`config.mk`:
```
export PLATFORM = ihp-sg13g2
export DESIGN_NAME = f1_light_seq
export DESIGN_NICKNAME = d
export VERILOG_FILES = /design/src/rtl/f1_pkg.sv /design/src/rtl/lfsr_n.sv /design/src/rtl/f1_light_seq.sv
export SDC_FILE = /design/constraint.sdc
export NUM_CORES = 1
export LEC_CHECK = 0
export ABC_CLOCK_PERIOD_IN_PS = 1200
export BUFFER_PORTS_ARGS = -buffer_cell sg13g2_buf_1
export CORE_UTILIZATION = 54
export CTS_BUF_LIST = sg13g2_buf_8
export CTS_CLUSTER_SIZE = 7
export DETAILED_ROUTE_END_ITERATION = 16
export PLACE_DENSITY = 0.79
export SKIP_CTS_REPAIR_TIMING = 1
export SLEW_MARGIN = 15
export SYNTH_ARGS = -nofsm -noshare
export SYNTH_HDL_FRONTEND = slang
export SYNTH_SLANG_ARGS = --single-unit
```
`constraint.sdc`:
```
create_clock -name clk -period 1.2 [get_ports clk]
set_input_delay 0.18 -clock clk [delete_from_list [all_inputs] [get_ports clk]]
set_output_delay 0.18 -clock clk [all_outputs]
set_load 0.03 [all_outputs]
```
`src/rtl/f1_pkg.sv`:
```
// Shared types and constants for the F1 start-light sequencer.
package f1_pkg;

  typedef enum logic [2:0] {
    IDLE = 3'd0,
    SEQ  = 3'd1,
    HOLD = 3'd2,
    GO   = 3'd3,
    DONE = 3'd4
  } state_t;

  // Maximal-length feedback masks (bit i set -> q[i] feeds back)
  localparam logic [3:0] TAPS_W4 = 4'hC;
  localparam logic [6:0] TAPS_W7 = 7'h60;
  localparam logic [7:0] TAPS_W8 = 8'hB8;

  function automatic logic [15:0] default_taps(input int unsigned width);
    case (width)
      4:       return 16'(TAPS_W4);
      8:       return 16'(TAPS_W8);
      default: return 16'(TAPS_W7);
    endcase
  endfunction

  function automatic logic is_busy(input state_t s);
    return (s == SEQ) || (s == HOLD) || (s == GO);
  endfunction

endpackage

```
`src/rtl/lfsr_n.sv`:
```
// Fibonacci-style shift-left LFSR; feedback is the parity of the tapped bits.
module lfsr_n
  import f1_pkg::*;
#(
  parameter int unsigned      WIDTH = 7,
  parameter logic [WIDTH-1:0] TAPS  = WIDTH'(default_taps(WIDTH)),
  parameter logic [WIDTH-1:0] SEED  = WIDTH'(1)
) (
  input  logic             clk,
  input  logic             rst,
  input  logic             en,
  output logic [WIDTH-1:0] data_out
);

  always_ff @(posedge clk) begin
    if (rst) begin
      data_out <= SEED;
    end else if (en) begin
      data_out <= {data_out[WIDTH-2:0], ^(data_out & TAPS)};
    end
  end

endmodule

```
`src/rtl/f1_light_seq.sv`:
```
// F1 start-light sequencer: light build-up, random hold, reaction timing and
// jump-start detection, all from one clock with an in-FSM tick divider.
module f1_light_seq
  import f1_pkg::*;
#(
  parameter int unsigned           NUM_LIGHTS = 8,
  parameter int unsigned           TICK_DIV   = 16,
  parameter int unsigned           LFSR_WIDTH = 7,
  parameter logic [LFSR_WIDTH-1:0] LFSR_TAPS  = LFSR_WIDTH'(default_taps(LFSR_WIDTH)),
  parameter logic [LFSR_WIDTH-1:0] LFSR_SEED  = LFSR_WIDTH'(1),
  parameter int unsigned           DELAY_MIN  = 2,
  parameter int unsigned           CNT_W      = 16
) (
  input  logic                  clk,
  input  logic                  rst,
  input  logic                  trigger,
  input  logic                  react,
  output logic [NUM_LIGHTS-1:0] lights,
  output logic                  busy,
  output logic                  time_valid,
  output logic                  jump_start,
  output logic [CNT_W-1:0]      reaction_time,
  output logic [LFSR_WIDTH-1:0] rnd
);

  localparam int unsigned TW = (TICK_DIV > 1) ? $clog2(TICK_DIV) : 1;
  localparam int unsigned DW = LFSR_WIDTH + 1;

  state_t                  state, next_state;
  logic                    trig_q, react_q;
  logic                    trig_rise, react_rise;
  logic [TW-1:0]           tick_cnt, tick_cnt_n;
  logic [DW-1:0]           delay_cnt, delay_cnt_n;
  logic [CNT_W-1:0]        rt_cnt, rt_cnt_n;
  logic [NUM_LIGHTS-1:0]   lights_n, lights_shift;
  logic                    busy_n, time_valid_n, jump_start_n;
  logic [CNT_W-1:0]        reaction_time_n;
  logic                    tick, seq_full, hold_end;

  lfsr_n #(
    .WIDTH (LFSR_WIDTH),
    .TAPS  (LFSR_TAPS),
    .SEED  (LFSR_SEED)
  ) u_lfsr (
    .clk      (clk),
    .rst      (rst),
    .en       (1'b1),
    .data_out (rnd)
  );

  assign trig_rise    = trigger & ~trig_q;
  assign react_rise   = react & ~react_q;
  assign tick         = (tick_cnt == TW'(TICK_DIV - 1));
  assign lights_shift = (lights << 1) | NUM_LIGHTS'(1);
  assign seq_full     = tick && (lights_shift == '1);
  assign hold_end     = tick && (delay_cnt == DW'(1));

  // State register
  always_ff @(posedge clk) begin
    if (rst) begin
      state <= IDLE;
    end else begin
      state <= next_state;
    end
  end

  // Next-state logic; a react edge beats a simultaneous tick
  always_comb begin
    next_state = state;
    case (state)
      IDLE, DONE: if (trig_rise) next_state = SEQ;
      SEQ: begin
        if (react_rise)    next_state = DONE;
        else if (seq_full) next_state = HOLD;
      end
      HOLD: begin
        if (react_rise)    next_state = DONE;
        else if (hold_end) next_state = GO;
      end
      GO: if (react_rise) next_state = DONE;
      default: next_state = IDLE;
    endcase
  end

  // Output and datapath next values
  always_comb begin
    lights_n        = lights;
    busy_n          = is_busy(next_state);
    time_valid_n    = time_valid;
    jump_start_n    = jump_start;
    reaction_time_n = reaction_time;
    delay_cnt_n     = delay_cnt;
    rt_cnt_n        = rt_cnt;
    tick_cnt_n      = '0;

    // Divider only runs while staying within SEQ/HOLD; entry into SEQ starts from 0
    if ((state == SEQ || state == HOLD) &&
        (next_state == SEQ || next_state == HOLD) && !tick) begin
      tick_cnt_n = tick_cnt + TW'(1);
    end

    case (state)
      IDLE, DONE: begin
        if (trig_rise) begin
          lights_n        = '0;
          time_valid_n    = 1'b0;
          jump_start_n    = 1'b0;
          reaction_time_n = '0;
        end
      end
      SEQ: begin
        if (react_rise) begin
          lights_n     = '0;
          jump_start_n = 1'b1;
        end else if (tick) begin
          lights_n = lights_shift;
          if (seq_full) delay_cnt_n = DW'(rnd) + DW'(DELAY_MIN);
        end
      end
      HOLD: begin
        if (react_rise) begin
          lights_n     = '0;
          jump_start_n = 1'b1;
        end else if (hold_end) begin
          lights_n = '0;
          rt_cnt_n = '0;
        end else if (tick) begin
          delay_cnt_n = delay_cnt - DW'(1);
        end
      end
      GO: begin
        rt_cnt_n = (rt_cnt == '1) ? rt_cnt : rt_cnt + CNT_W'(1);
        if (react_rise) begin
          reaction_time_n = rt_cnt;
          time_valid_n    = 1'b1;
        end
      end
      default: ;
    endcase
  end

  // Datapath and output registers
  always_ff @(posedge clk) begin
    if (rst) begin
      trig_q        <= 1'b0;
      react_q       <= 1'b0;
      tick_cnt      <= '0;
      delay_cnt     <= '0;
      rt_cnt        <= '0;
      lights        <= '0;
      busy          <= 1'b0;
      time_valid    <= 1'b0;
      jump_start    <= 1'b0;
      reaction_time <= '0;
    end else begin
      trig_q        <= trigger;
      react_q       <= react;
      tick_cnt      <= tick_cnt_n;
      delay_cnt     <= delay_cnt_n;
      rt_cnt        <= rt_cnt_n;
      lights        <= lights_n;
      busy          <= busy_n;
      time_valid    <= time_valid_n;
      jump_start    <= jump_start_n;
      reaction_time <= reaction_time_n;
    end
  end

endmodule
```
==> out/qor.log, run 1 <==
INFO  pwr            ir_drop=21.4mV
INFO  layout         fillers=557
INFO  critical_path  cp.arrival=1.31ns
INFO  timing         setup-tns-final=-0.0666ns
INFO  clock_tree     worst_skew_pair.late_latency=0.22ns
INFO  floorplan      ioPinCount=38
INFO  layout         syn2layout_area_growth=28.3%
INFO  critical_path  worstPathBufferInverterCount=1
INFO  yosys          post_synth_instance_area=6360µm²
INFO  timing         fmax=811MHz
INFO  yosys          ys.warnings.count=1
INFO  route          wl_per_cell=20.1µm
INFO  yosys          synthesis.area_per_instance=16.3µm²
INFO  route          detail-route-antenna-nets=0
INFO  timing         maxSlewViolCount=0
INFO  critical_path  path_cells=nand4_1 -> or3_1 -> a221oi_1 -> buf_2 -> o21ai_1 -> a221oi_1
INFO  yosys          synth-seq-cells=67
INFO  critical_path  type_of_the_worst_setup_path=register to register
INFO  clock_tree     cts.htree.levels=4
INFO  timing         worst_slew_pin_slew=0.256ns
INFO  layout         final-instance-count-excl-fill=586
INFO  grt            grt_start_max_net_pins=17
INFO  critical_path  stage_delay_of_the_slowest_cell_on_the_critical_path=0.20ns
INFO  timing         layout_worst_path_cycle_share=1.03
INFO  floorplan      tapcell.inserted=0
INFO  timing         period_needed=1.23ns
INFO  yosys          yosysSeqAreaShare=0.516
INFO  placed_design  gp_routability_congestion=0.480
INFO  outcome        failing_checks=max-fanout violations, negative setup slack
INFO  layout         design.final.nets=579
INFO  critical_path  worst_r2r_path_depth=6
INFO  clock_tree     cts_buffers=17
INFO  timing         clock_skew=0.00440ns
INFO  timing         rsz_0062_raised_after_global_routing=true
INFO  layout         stdcell_area=8160µm²
INFO  clock_tree     clock_sinks=67
INFO  yosys          post_synth_num_cell_types=34
INFO  placed_design  post-place-ws=-0.0395ns
INFO  floorplan      rows=28
INFO  critical_path  crit_path_frequent_cell=sg13g2_a221oi_1
INFO  min_path       min_to=trig_q
INFO  timing         maxSlewHeadroom=0.898
INFO  critical_path  regToRegSetupSlack=-0.03ns
INFO  critical_path  start_kind=register
INFO  placed_design  io_buffer_count=37
INFO  flow_run       drv.max_cap_violation_count=0
INFO  layout         post_route_cells_drive_above_1_share=0.109
INFO  placed_design  dpl.hpwl=8790µm
INFO  critical_path  timing.critical_path.max_delay_family=compound AO/OA/AOI/OAI gates
INFO  grt            grt_overflow=0
INFO  critical_path  crit-reg2reg-launch=lights[3]
INFO  yosys          cell_count_after_synthesis=389
INFO  layout         antenna_cells_inserted=0
INFO  grt            grt_pass1_vias=3248
INFO  placed_design  dpl-instance-area=7490µm²
INFO  placed_design  dp_cells=545
INFO  critical_path  cp_slowest_cell=sg13g2_a221oi_1
INFO  route          wirelength=11800µm
INFO  route          detail_route.first_pass.iterations=4
INFO  clock_tree     worst_setup_hold_path_clk_slew=0.03ns
INFO  floorplan      die_width=144µm
INFO  critical_path  cp_max_fo=8
INFO  grt            grt_antenna_before_repair=0
INFO  floorplan      core_region_area=11400µm²
INFO  critical_path  critPathCaptureType=register
INFO  clock_tree     clk_root_buffer_cell=sg13g2_buf_8
INFO  critical_path  crit-reg2reg-capture=delay_cnt[0]
INFO  floorplan      floorplan.initialDensity=0.556
INFO  timing         worst_slack=-0.0323ns
INFO  timing         setup_viols_final=4
INFO  timing         final_hold_viol_count=0
INFO  route          drt-vias-per-instance=5.45
INFO  min_path       worst_hold_path_type=input port to register
INFO  grt            grt_first_pass_wirelength=19100µm
INFO  clock_tree     clockBufferDepth=2
INFO  clock_tree     clock_tree_from_tritoncts=built
INFO  floorplan      design.die.area=20600µm²
INFO  route          vias=3192
INFO  critical_path  worst-endpoint-required=1.28ns
INFO  timing         pins_over_their_fanout_limit=1
INFO  min_path       hold_path.startpoint=trigger
INFO  pwr            power_total=4940µW
INFO  grt            grt_use_total=0.0818
INFO  pwr            power-per-cell-area=606nW/µm²
INFO  min_path       holdPathStages=2
INFO  route          initialDrtViolationCount=243
INFO  outcome        status=complete, but fails checks
INFO  floorplan      die-height=144µm
INFO  route          post-route-drc-count=0
INFO  pwr            power.leakage=0.243µW
[worst max-delay path by stage]
stage,slack (ns),to,start,cells past startpoint
after floorplan,0.0008,delay_cnt[0],lights[2],7
after global placement,-0.003,delay_cnt[0],lights[6],6
after detailed placement,-0.04,rt_cnt[4],rt_cnt[2],5
after CTS,-0.05,rt_cnt[4],rt_cnt[2],5
after global routing,-0.10,delay_cnt[5],lights[3],6
final,-0.03,delay_cnt[0],lights[3],6
[synthesized netlist by cell type]
library cell     count  area share
sg13g2_nor4_2        1      0.0034
sg13g2_inv_1        15       0.013
sg13g2_dfrbpq_1     67        0.52
sg13g2_or3_1         2      0.0040
sg13g2_nand3_1      37       0.053
sg13g2_buf_4         2      0.0046
sg13g2_a22oi_1       1      0.0017
sg13g2_and3_1        1      0.0020
sg13g2_nand4_1       9       0.015
sg13g2_and4_1        6       0.014
sg13g2_nor2_2        1      0.0017
sg13g2_o21ai_1      21       0.030
sg13g2_nor2b_1      22       0.031
sg13g2_mux2_1       10       0.029
sg13g2_nor3_1       13       0.019
sg13g2_buf_2         3      0.0043
sg13g2_and2_1       11       0.016
sg13g2_a21oi_1      46       0.066
sg13g2_nor2_1       14       0.016
sg13g2_a221oi_1      6       0.014
sg13g2_buf_1        15       0.017
sg13g2_xor2_1        7       0.016
sg13g2_or2_1         7       0.010
sg13g2_buf_8         1      0.0037
sg13g2_tiehi         1      0.0011
sg13g2_a21o_2        1      0.0023
sg13g2_nand2_2       1      0.0017
sg13g2_nor4_1        3      0.0051
sg13g2_xnor2_1       3      0.0068
sg13g2_nand3b_1      2      0.0040
sg13g2_nor3_2        1      0.0026
sg13g2_a21o_1        9       0.018
sg13g2_nand2b_1      8       0.011
sg13g2_nand2_1      42       0.048
[registers in the layout, indices dropped and copies added, names as in the netlist]
register	flops
reaction_time	16
delay_cnt	8
trig_q	1
jump_start	1
lights	8
busy	1
tick_cnt	4
rt_cnt	16
u_lfsr.data_out	7
state	3
time_valid	1
react_q	1
[where the power goes]
group	internal (µW)	switching [µW]
clock network	1060	638
registers	3050	10.7
logic	65.1	119
[area by class of cell]
type / count / area, µm² / share of cell area
Timing Repair Buffer: 122 / 943 / 0.116
Inverter: 15 / 83.5 / 0.0102
Clock buffer: 17 / 401 / 0.0492
Multi-Input combinational cell: 285 / 2880 / 0.353
Tie cell: 67 / 486 / 0.0596
Clock inverter: 13 / 70.8 / 0.00867
Sequential cell: 67 / 3300 / 0.404
[per-layer routing]
metal   global-route usage  routed length (µm)  vias up
Metal5                   0                  32        -
Metal4                   0                 451        4
Metal3               0.117                4600       75
Metal2               0.223                6690     1388
Metal1                   -                   -     1725
[stage by stage]
step | utilization | hold WS (ns)
detailed placement | 0.655 | 0.287
finish | 0.714 | 0.120
global placement | 0.655 | 0.287
CTS | 0.697 | 0.107
global route | 0.714 | 0.118
floorplan | - | 0.270
[kinds of logic (layout without fill, tap and decap cells)]
| logic type | after synthesis | after routing | synth area share |
|---|---|---|---|
| AOI/OAI and AO/OA | 84 | 84 | 0.131 |
| xor gates and xnor gates | 10 | 10 | 0.0228 |
| buffers and inverters | 36 | 167 | 0.0425 |
| DFF | 67 | 67 | 0.516 |
| muxes | 10 | 10 | 0.0285 |
| other | 1 | 67 | 0.00114 |
| and+or+nand+nor | 181 | 181 | 0.257 |
[placed cells by master, fill, tap and decap left out, drive strengths merged]
cell	instances
buf	139
tiehi	67
dfrbpq	67
a21oi	46
nand2	43
nand3	37
inv	28
nor2b	22
o21ai	21
nor2	15
nor3	14
and2	11
mux2	10
a21o	10
nand4	9
nand2b	8
xor2	7
or2	7
a221oi	6
and4	6
nor4	4
xnor2	3
or3	2
nand3b	2
a22oi	1
and3	1
[worst register-to-register path: stages (launching register included)]
cell             delay, ns
sg13g2_dfrbpq_2       0.18
sg13g2_nand4_1        0.17
sg13g2_or3_1          0.18
sg13g2_a221oi_1       0.20
sg13g2_buf_2          0.18
sg13g2_o21ai_1        0.06
sg13g2_a221oi_1       0.13
Note: power is estimated with default switching activity, not from simulation.
==> run 2: changes to the inputs <==
- ABC_AREA: not set -> 1
- PLACE_DENSITY: 0.79 -> 0.8
==> out/qor.log, run 2 <==
INFO  outcome        status=complete, but fails checks [unchanged]
INFO  outcome        failing_checks=max-fanout violations, negative setup slack [unchanged]
INFO  timing         fmax=622MHz [was 811 MHz]
INFO  critical_path  worst-endpoint-required=1.29ns [was 1.28 ns]
INFO  timing         rsz_0062_raised_after_global_routing=true [unchanged]
INFO  layout         fillers=478 [was 557]
INFO  route          highest_layer=Metal5 [unchanged]
INFO  layout         multi_input_comb_area=2360µm² [was 2880 µm²]
INFO  yosys          synth.top_cell.area_share=0.558 [was 0.516]
INFO  pwr            power_report.internal_total=4200µW [was 4170 µW]
INFO  placed_design  dpl-instance-area=7200µm² [was 7490 µm²]
INFO  timing         worst_slew_pin_slew=0.195ns [was 0.256 ns]
INFO  yosys          synth_area_leaders=sg13g2_dfrbpq_1, sg13g2_nor2_1, sg13g2_a21oi_1 [was sg13g2_dfrbpq_1, sg13g2_a21oi_1, sg13g2_nand3_1]
INFO  timing         setup_viols_final=30 [was 4]
INFO  critical_path  cp.arrival=1.70ns [was 1.31 ns]
INFO  placed_design  dpl.hpwl=8370µm [was 8790 µm]
INFO  yosys          synth_top_flop_cell=sg13g2_dfrbpq_1 [unchanged]
INFO  layout         syn2layout_area_growth=35.3% [was 28.3%]
INFO  timing         worst_slack=-0.408ns [was -0.0323 ns]
INFO  route          drt-vias-per-instance=5.30 [was 5.45]
INFO  yosys          cell_count_after_synthesis=374 [was 389]
INFO  critical_path  crit_path_frequent_cell=sg13g2_nor3_2 [was sg13g2_a221oi_1]
INFO  route          detail-route-antenna-nets=0 [unchanged]
INFO  yosys          post_synth_num_cell_types=29 [was 34]
INFO  floorplan      die_width=139µm [was 144 µm]
INFO  flow_run       drv.max_cap_violation_count=0 [unchanged]
INFO  route          initialDrtViolationCount=160 [was 243]
INFO  placed_design  gp_routability_congestion=0.501 [was 0.480]
INFO  layout         layout.cells.most_common_list=sg13g2_buf_1, sg13g2_tiehi, sg13g2_dfrbpq_1 [unchanged]
INFO  timing         maxSlewHeadroom=0.922 [was 0.898]
INFO  floorplan      tapcell.inserted=0 [unchanged]
INFO  pwr            switching_power=817µW [was 768 µW]
INFO  critical_path  crit_end=rt_cnt[12] [was delay_cnt[0]]
INFO  route          vias=3146 [was 3192]
INFO  pwr            clock_power_share=0.340 [was 0.344]
INFO  critical_path  path_cells=nand2_2 -> nor3_2 -> nand4_1 -> nor3_2 -> nand4_1 -> nor3_2 -> nand3_1 -> nand2_2 -> buf_2 -> nand3_1 -> a21oi_2 [was nand4_1 -> or3_1 -> a221oi_1 -> buf_2 -> o21ai_1 -> a221oi_1]
INFO  yosys          synthMostInstantiatedCell=sg13g2_dfrbpq_1 [unchanged]
INFO  grt            grt_first_pass_wirelength=18000µm [was 19100 µm]
INFO  timing         layout_worst_path_cycle_share=1.34 [was 1.03]
INFO  timing         pins_over_their_fanout_limit=1 [unchanged]
INFO  grt            grt_antenna_before_repair=0 [unchanged]
INFO  route          detail_route.first_pass.iterations=4 [unchanged]
INFO  clock_tree     worst_setup_hold_path_clk_slew=0.03ns [about the same]
INFO  placed_design  io_buffer_count=37 [unchanged]
INFO  critical_path  setup.worst_path.start=rt_cnt[1] [was lights[3]]
INFO  layout         design.final.nets=585 [was 579]
INFO  critical_path  worst_r2r_path_depth=11 [was 6]
INFO  critical_path  start_kind=register [unchanged]
INFO  yosys          synth-seq-cells=67 [unchanged]
INFO  timing         period_needed=1.61ns [was 1.23 ns]
INFO  layout         sequential_cell_area=3300µm² [about the same]
INFO  layout         reg_top3=reaction_time (16), rt_cnt (16) [unchanged]
INFO  critical_path  cp_max_fo=4 [was 8]
INFO  timing         clock_skew=0.00656ns [was 0.00440 ns]
INFO  floorplan      ioPinCount=38 [unchanged]
INFO  layout         post_route_cells_drive_above_1_share=0.148 [was 0.109]
INFO  floorplan      design.die.area=19400µm² [was 20600 µm²]
INFO  clock_tree     cts_buffers=17 [unchanged]
INFO  pwr            comb_power_share=0.048 [was 0.037]
INFO  min_path       hold_path.startpoint=react [was trigger]
INFO  critical_path  cp_slowest_cell=sg13g2_nand4_1 [was sg13g2_a221oi_1]
INFO  pwr            power_total=5020µW [was 4940 µW]
INFO  timing         hold_ws=0.124ns [was 0.120 ns]
INFO  grt            grt_pass1_vias=3053 [was 3248]
INFO  critical_path  regToRegSetupSlack=-0.41ns [was -0.03 ns]
INFO  route          wl_metal4=432µm [was 451 µm]
INFO  yosys          synth_common_cells=sg13g2_dfrbpq_1, sg13g2_nor2_1, sg13g2_inv_1 [was sg13g2_dfrbpq_1, sg13g2_a21oi_1, sg13g2_nand2_1]
INFO  layout         layout.cells.most_common=sg13g2_buf_1 [unchanged]
INFO  timing         final_hold_viol_count=0 [unchanged]
INFO  floorplan      core_region_area=10600µm² [was 11400 µm²]
INFO  floorplan      floorplan.initialDensity=0.556 [about the same]
INFO  grt            grt_overflow=0 [unchanged]
INFO  layout         antenna_cells_inserted=0 [unchanged]
INFO  floorplan      rows=27 [was 28]
INFO  yosys          yosysSeqAreaShare=0.558 [was 0.516]
INFO  yosys          netlist.top_cell.by_area=sg13g2_dfrbpq_1 [unchanged]
INFO  clock_tree     worst_skew_pair.late_latency=0.23ns [was 0.22 ns]
INFO  critical_path  type_of_the_worst_setup_path=register to register [unchanged]
INFO  grt            grt_use_total=0.0811 [was 0.0818]
INFO  pwr            ir_drop=8.03mV [was 21.4 mV]
INFO  critical_path  crit-reg2reg-capture=rt_cnt[12] [was delay_cnt[0]]
INFO  route          wirelength=11400µm [was 11800 µm]
INFO  clock_tree     clock_sinks=67 [unchanged]
INFO  route          wl_metal3=4820µm [was 4600 µm]
INFO  route          post-route-drc-count=0 [unchanged]
INFO  critical_path  crit-reg2reg-launch=rt_cnt[1] [was lights[3]]
INFO  route          wl_per_cell=19.2µm [was 20.1 µm]
INFO  pwr            seqPwrFrac=0.612 [was 0.619]
INFO  clock_tree     clk_root_buffer_cell=sg13g2_buf_8 [unchanged]
INFO  yosys          synthesis.area_per_instance=15.7µm² [was 16.3 µm²]
INFO  yosys          ys.warnings.count=1 [unchanged]
INFO  clock_tree     clockBufferDepth=2 [unchanged]
INFO  route          detail_route.wirelength.metal2=6150µm [was 6690 µm]
INFO  pwr            power.leakage=0.205µW [was 0.243 µW]
INFO  clock_tree     clock_tree_from_tritoncts=built [unchanged]
INFO  critical_path  critPathCaptureType=register [unchanged]
INFO  floorplan      die-height=139µm [was 144 µm]
INFO  timing         maxSlewViolCount=0 [unchanged]
INFO  pwr            netSwitchingFraction=0.163 [was 0.155]
INFO  clock_tree     cts.htree.levels=4 [unchanged]
INFO  layout         stdcell_area=7960µm² [was 8160 µm²]
INFO  min_path       worst_hold_path_type=input port to register [unchanged]
INFO  pwr            power-per-cell-area=631nW/µm² [was 606 nW/µm²]
INFO  critical_path  stage_delay_of_the_slowest_cell_on_the_critical_path=0.21ns [was 0.20 ns]
INFO  grt            grt_start_max_net_pins=17 [unchanged]
INFO  yosys          post_synth_instance_area=5880µm² [was 6360 µm²]
-- run 2: cell types whose count changed after synthesis, sizes merged, moves of 6 or more --
cell	change
or2	-7
mux2	-10
buf	-8
inv	+30
nor2b	-19
and2	-10
o21ai	-6
nand2	-12
a21oi	-11
nand4	-6
xor2	-6
a21o	-8
nor2	+49
a22oi	+25
-- run 2: stage by stage --
stage | TNS [ns] | utilization | worst slack (ns) | cells
after floorplan | -4.97 | - | -0.339 | 440
after global placement | -2.84 | 0.680 | -0.172 | 547
after detailed placement | -5.10 | 0.680 | -0.292 | 547
after CTS | -6.52 | 0.726 | -0.349 | 579
after global routing | -10.08 | 0.752 | -0.505 | 594
final | -6.75 | 0.752 | -0.408 | 594
-- run 2: worst min path at each step --
stage | end | depth (start not counted) | slack (ns)
2_1_floorplan | tick_cnt[0] | 1 | 0.26
3_3_place_gp | u_lfsr.data_out[1] | 2 | 0.28
3_5_place_dp | jump_start | 2 | 0.29
4_1_cts | react_q | 3 | 0.09
5_1_grt | trig_q | 2 | 0.12
6_report | react_q | 3 | 0.12
-- run 2: routing by layer --
layer / global-route usage / up-vias
Metal4: 0.000721 / 2
Metal1: - / 1678
Metal3: 0.126 / 81
Metal5: 0 / -
Metal2: 0.208 / 1385
-- run 2: critical path, delay by kind of cell (launching register included) --
kind                   cells  cell delay, ns
AO/OA/AOI/OAI              1            0.09
buffers and inverters      1            0.10
AND/OR/NAND/NOR            9            1.12
flip-flops                 1            0.18
-- run 2: power groups by stage --
stage,clock network [µW],registers [µW],logic (µW)
after floorplan,0,3110,125
after global placement,0,3100,200
after detailed placement,0,3100,205
after CTS,1740,3070,208
after global routing,1860,3080,264
final,1710,3080,239
-- run 2: logic make-up (layout without fill, tap and decap cells) --
family	Yosys count	count (layout)	share of synthesized area
compound gates	79	79	0.132
buf+inv	58	212	0.0617
flops	67	67	0.558
xor+xnor	3	3	0.00740
simple gates	166	166	0.240
other cells	1	67	0.00123
-- run 2: final cells by class --
type	instances	area share
Inverter	45	0.0333
Tie cell	67	0.0611
Clock buffer	17	0.0504
Timing Repair Buffer	135	0.133
Sequential cell	67	0.415
Clock inverter	15	0.0103
Multi-Input combinational cell	248	0.297
==> run 3: changes to the inputs <==
==> constraint.sdc (replaced) <==
create_clock -name clk -period 1.2 [get_ports clk]
set_input_delay 0.06 -clock clk [delete_from_list [all_inputs] [get_ports clk]]
set_output_delay 0.06 -clock clk [all_outputs]
set_load 0.03 [all_outputs]
==> out/qor.log, run 3 (same netlist as run 2, synthesis figures left out) <==
INFO  route          initialDrtViolationCount=278 [was 160]
INFO  placed_design  io_buffer_count=37 [unchanged]
INFO  critical_path  cp_slowest_cell=sg13g2_dfrbpq_1 [was sg13g2_nand4_1]
INFO  route          detail_route.wirelength.metal2=6020µm [was 6150 µm]
INFO  outcome        status=complete, but fails checks [unchanged]
INFO  floorplan      ioPinCount=38 [unchanged]
INFO  route          detail_route.first_pass.iterations=4 [unchanged]
INFO  critical_path  path_cells=inv_1 -> nor3_2 -> nand4_1 -> nor3_2 -> nand4_1 -> nor3_2 -> nand3_1 -> nand2_2 -> buf_2 -> nand3_1 -> a21oi_1 [was nand2_2 -> nor3_2 -> nand4_1 -> nor3_2 -> nand4_1 -> nor3_2 -> nand3_1 -> nand2_2 -> buf_2 -> nand3_1 -> a21oi_2]
INFO  grt            grt_use_total=0.0800 [was 0.0811]
INFO  clock_tree     clock_tree_from_tritoncts=built [unchanged]
INFO  timing         layout_worst_path_cycle_share=1.26 [was 1.34]
INFO  critical_path  worst_r2r_path_depth=11 [unchanged]
INFO  pwr            netSwitchingFraction=0.164 [was 0.163]
INFO  clock_tree     cts.htree.levels=4 [unchanged]
INFO  grt            grt_pass1_vias=3075 [was 3053]
INFO  timing         pins_over_their_fanout_limit=1 [unchanged]
INFO  grt            grt_antenna_before_repair=0 [unchanged]
INFO  critical_path  crit_end=rt_cnt[9] [was rt_cnt[12]]
INFO  placed_design  dpl.hpwl=8360µm [was 8370 µm]
INFO  layout         fillers=468 [was 478]
INFO  route          wl_metal3=4850µm [was 4820 µm]
INFO  floorplan      floorplan.initialDensity=0.556 [unchanged]
INFO  pwr            ir_drop=5.47mV [was 8.03 mV]
INFO  critical_path  crit-reg2reg-capture=rt_cnt[9] [was rt_cnt[12]]
INFO  grt            grt_overflow=0 [unchanged]
INFO  critical_path  worst-endpoint-required=1.29ns [about the same]
INFO  floorplan      die_width=139µm [unchanged]
INFO  clock_tree     clockBufferDepth=2 [unchanged]
INFO  floorplan      tapcell.inserted=0 [unchanged]
INFO  floorplan      die-height=139µm [unchanged]
INFO  critical_path  stage_delay_of_the_slowest_cell_on_the_critical_path=0.18ns [was 0.21 ns]
INFO  timing         hold_ws=0.00480ns [was 0.124 ns]
INFO  layout         syn2layout_area_growth=36.2% [was 35.3%]
INFO  critical_path  crit_path_frequent_cell=sg13g2_nor3_2 [unchanged]
INFO  pwr            power_report.internal_total=4210µW [was 4200 µW]
INFO  timing         worst_slew_pin_slew=0.208ns [was 0.195 ns]
INFO  critical_path  critPathCaptureType=register [unchanged]
INFO  grt            grt_first_pass_wirelength=17900µm [was 18000 µm]
INFO  pwr            clock_power_share=0.340 [about the same]
INFO  clock_tree     worst_setup_hold_path_clk_slew=0.03ns [about the same]
INFO  layout         post_route_cells_drive_above_1_share=0.162 [was 0.148]
INFO  timing         worst_slack=-0.309ns [was -0.408 ns]
INFO  critical_path  type_of_the_worst_setup_path=register to register [unchanged]
INFO  floorplan      design.die.area=19400µm² [unchanged]
INFO  timing         clock_skew=0.00350ns [was 0.00656 ns]
INFO  timing         period_needed=1.51ns [was 1.61 ns]
INFO  clock_tree     clk_root_buffer_cell=sg13g2_buf_8 [unchanged]
INFO  route          wirelength=11600µm [was 11400 µm]
INFO  route          post-route-drc-count=0 [unchanged]
INFO  critical_path  setup.worst_path.start=rt_cnt[2] [was rt_cnt[1]]
INFO  pwr            power_total=5040µW [was 5020 µW]
INFO  critical_path  regToRegSetupSlack=-0.31ns [was -0.41 ns]
INFO  timing         setup_viols_final=31 [was 30]
INFO  route          detail-route-antenna-nets=0 [unchanged]
INFO  min_path       worst_hold_path_type=input port to register [unchanged]
INFO  outcome        failing_checks=max-fanout violations, negative setup slack [unchanged]
INFO  route          vias=3185 [was 3146]
INFO  layout         layout.cells.most_common_list=sg13g2_buf_1, sg13g2_tiehi, sg13g2_dfrbpq_1 [unchanged]
INFO  grt            grt_start_max_net_pins=17 [unchanged]
INFO  critical_path  crit-reg2reg-launch=rt_cnt[2] [was rt_cnt[1]]
INFO  critical_path  cp_max_fo=4 [unchanged]
INFO  timing         setup-tns-final=-5.24ns [was -6.75 ns]
INFO  clock_tree     cts_buffers=17 [unchanged]
INFO  timing         maxSlewHeadroom=0.917 [was 0.922]
INFO  layout         reg_top3=reaction_time (16), rt_cnt (16) [unchanged]
INFO  route          wl_metal4=736µm [was 432 µm]
INFO  timing         final_hold_viol_count=0 [unchanged]
INFO  floorplan      core_region_area=10600µm² [unchanged]
INFO  pwr            power-per-cell-area=628nW/µm² [was 631 nW/µm²]
INFO  pwr            seqPwrFrac=0.611 [was 0.612]
INFO  route          wl_per_cell=19.6µm [was 19.2 µm]
INFO  clock_tree     clock_sinks=67 [unchanged]
INFO  floorplan      rows=27 [unchanged]
INFO  clock_tree     worst_skew_pair.late_latency=0.22ns [was 0.23 ns]
INFO  pwr            power.leakage=0.204µW [was 0.205 µW]
INFO  flow_run       drv.max_cap_violation_count=0 [unchanged]
INFO  timing         fmax=663MHz [was 622 MHz]
INFO  pwr            comb_power_share=0.048 [about the same]
INFO  critical_path  cp.arrival=1.60ns [was 1.70 ns]
INFO  timing         maxSlewViolCount=0 [unchanged]
INFO  timing         rsz_0062_raised_after_global_routing=true [unchanged]
INFO  layout         design.final.nets=584 [was 585]
INFO  placed_design  gp_routability_congestion=0.499 [was 0.501]
INFO  route          drt-vias-per-instance=5.37 [was 5.30]
INFO  layout         antenna_cells_inserted=0 [unchanged]
INFO  layout         layout.cells.most_common=sg13g2_buf_1 [unchanged]
INFO  critical_path  start_kind=register [unchanged]
INFO  pwr            switching_power=824µW [was 817 µW]
-- run 3: cell types whose count changed in the layout (fill, tap and decap cells not counted), sizes merged --
cell / change
buf: -2
dlygate4sd3: +1
-- run 3: through the flow --
stage               area (µm²)   util  cells  setup slack (ns)
finish                    8020  0.758    593            -0.309
global route              8020  0.758    593            -0.419
CTS                       7690  0.727    581            -0.307
detailed placement        7210  0.682    549            -0.296
global placement          7210  0.682    549            -0.184
floorplan                 6410      -    440            -0.339
-- run 3: layer usage --
| metal | vias to the layer above | share of wire | GRT usage |
|---|---|---|---|
| Metal2 | 1394 | 0.52 | 0.207 |
| Metal4 | 2 | 0.063 | 0.00120 |
| Metal1 | 1671 | - | - |
| Metal3 | 118 | 0.42 | 0.123 |
| Metal5 | - | 0.0011 | 0 |
-- run 3: worst max-delay path: cells and delay by family, from the launching register on --
kind	cells	cell delay (ns)
buffers and inverters	2	0.16
AND/OR/NAND/NOR	8	0.96
AO/OA/AOI/OAI	1	0.09
flip-flops	1	0.18
-- run 3: cell type report --
type	instances	area (µm²)	area share
clock inverter	15	81.6	0.0102
timing repair buffer	134	1080	0.134
clock buffer	17	401	0.0500
inverter	45	261	0.0326
multi-input combinational	248	2410	0.300
tie	67	486	0.0607
sequential	67	3300	0.412
-- run 3: how the worst min path moves through the flow --
stage | slack (ns) | endpoint | start | cells after the start
floorplan | 0.15 | trig_q | trigger | 1
global placement | 0.21 | react_q | react | 3
detailed placement | 0.22 | react_q | react | 3
CTS | -0.01 | react_q | react | 3
global route | 0.002 | react_q | react | 3
finish | 0.005 | react_q | react | 3
-- run 3: power by group through the flow --
stage                     logic [µW]  clock network, µW  registers [µW]
final                            244               1710            3080
after global routing             272               1860            3080
after CTS                        205               1740            3070
after detailed placement         203                  0            3100
after global placement           198                  0            3100
after floorplan                  125                  0            3110
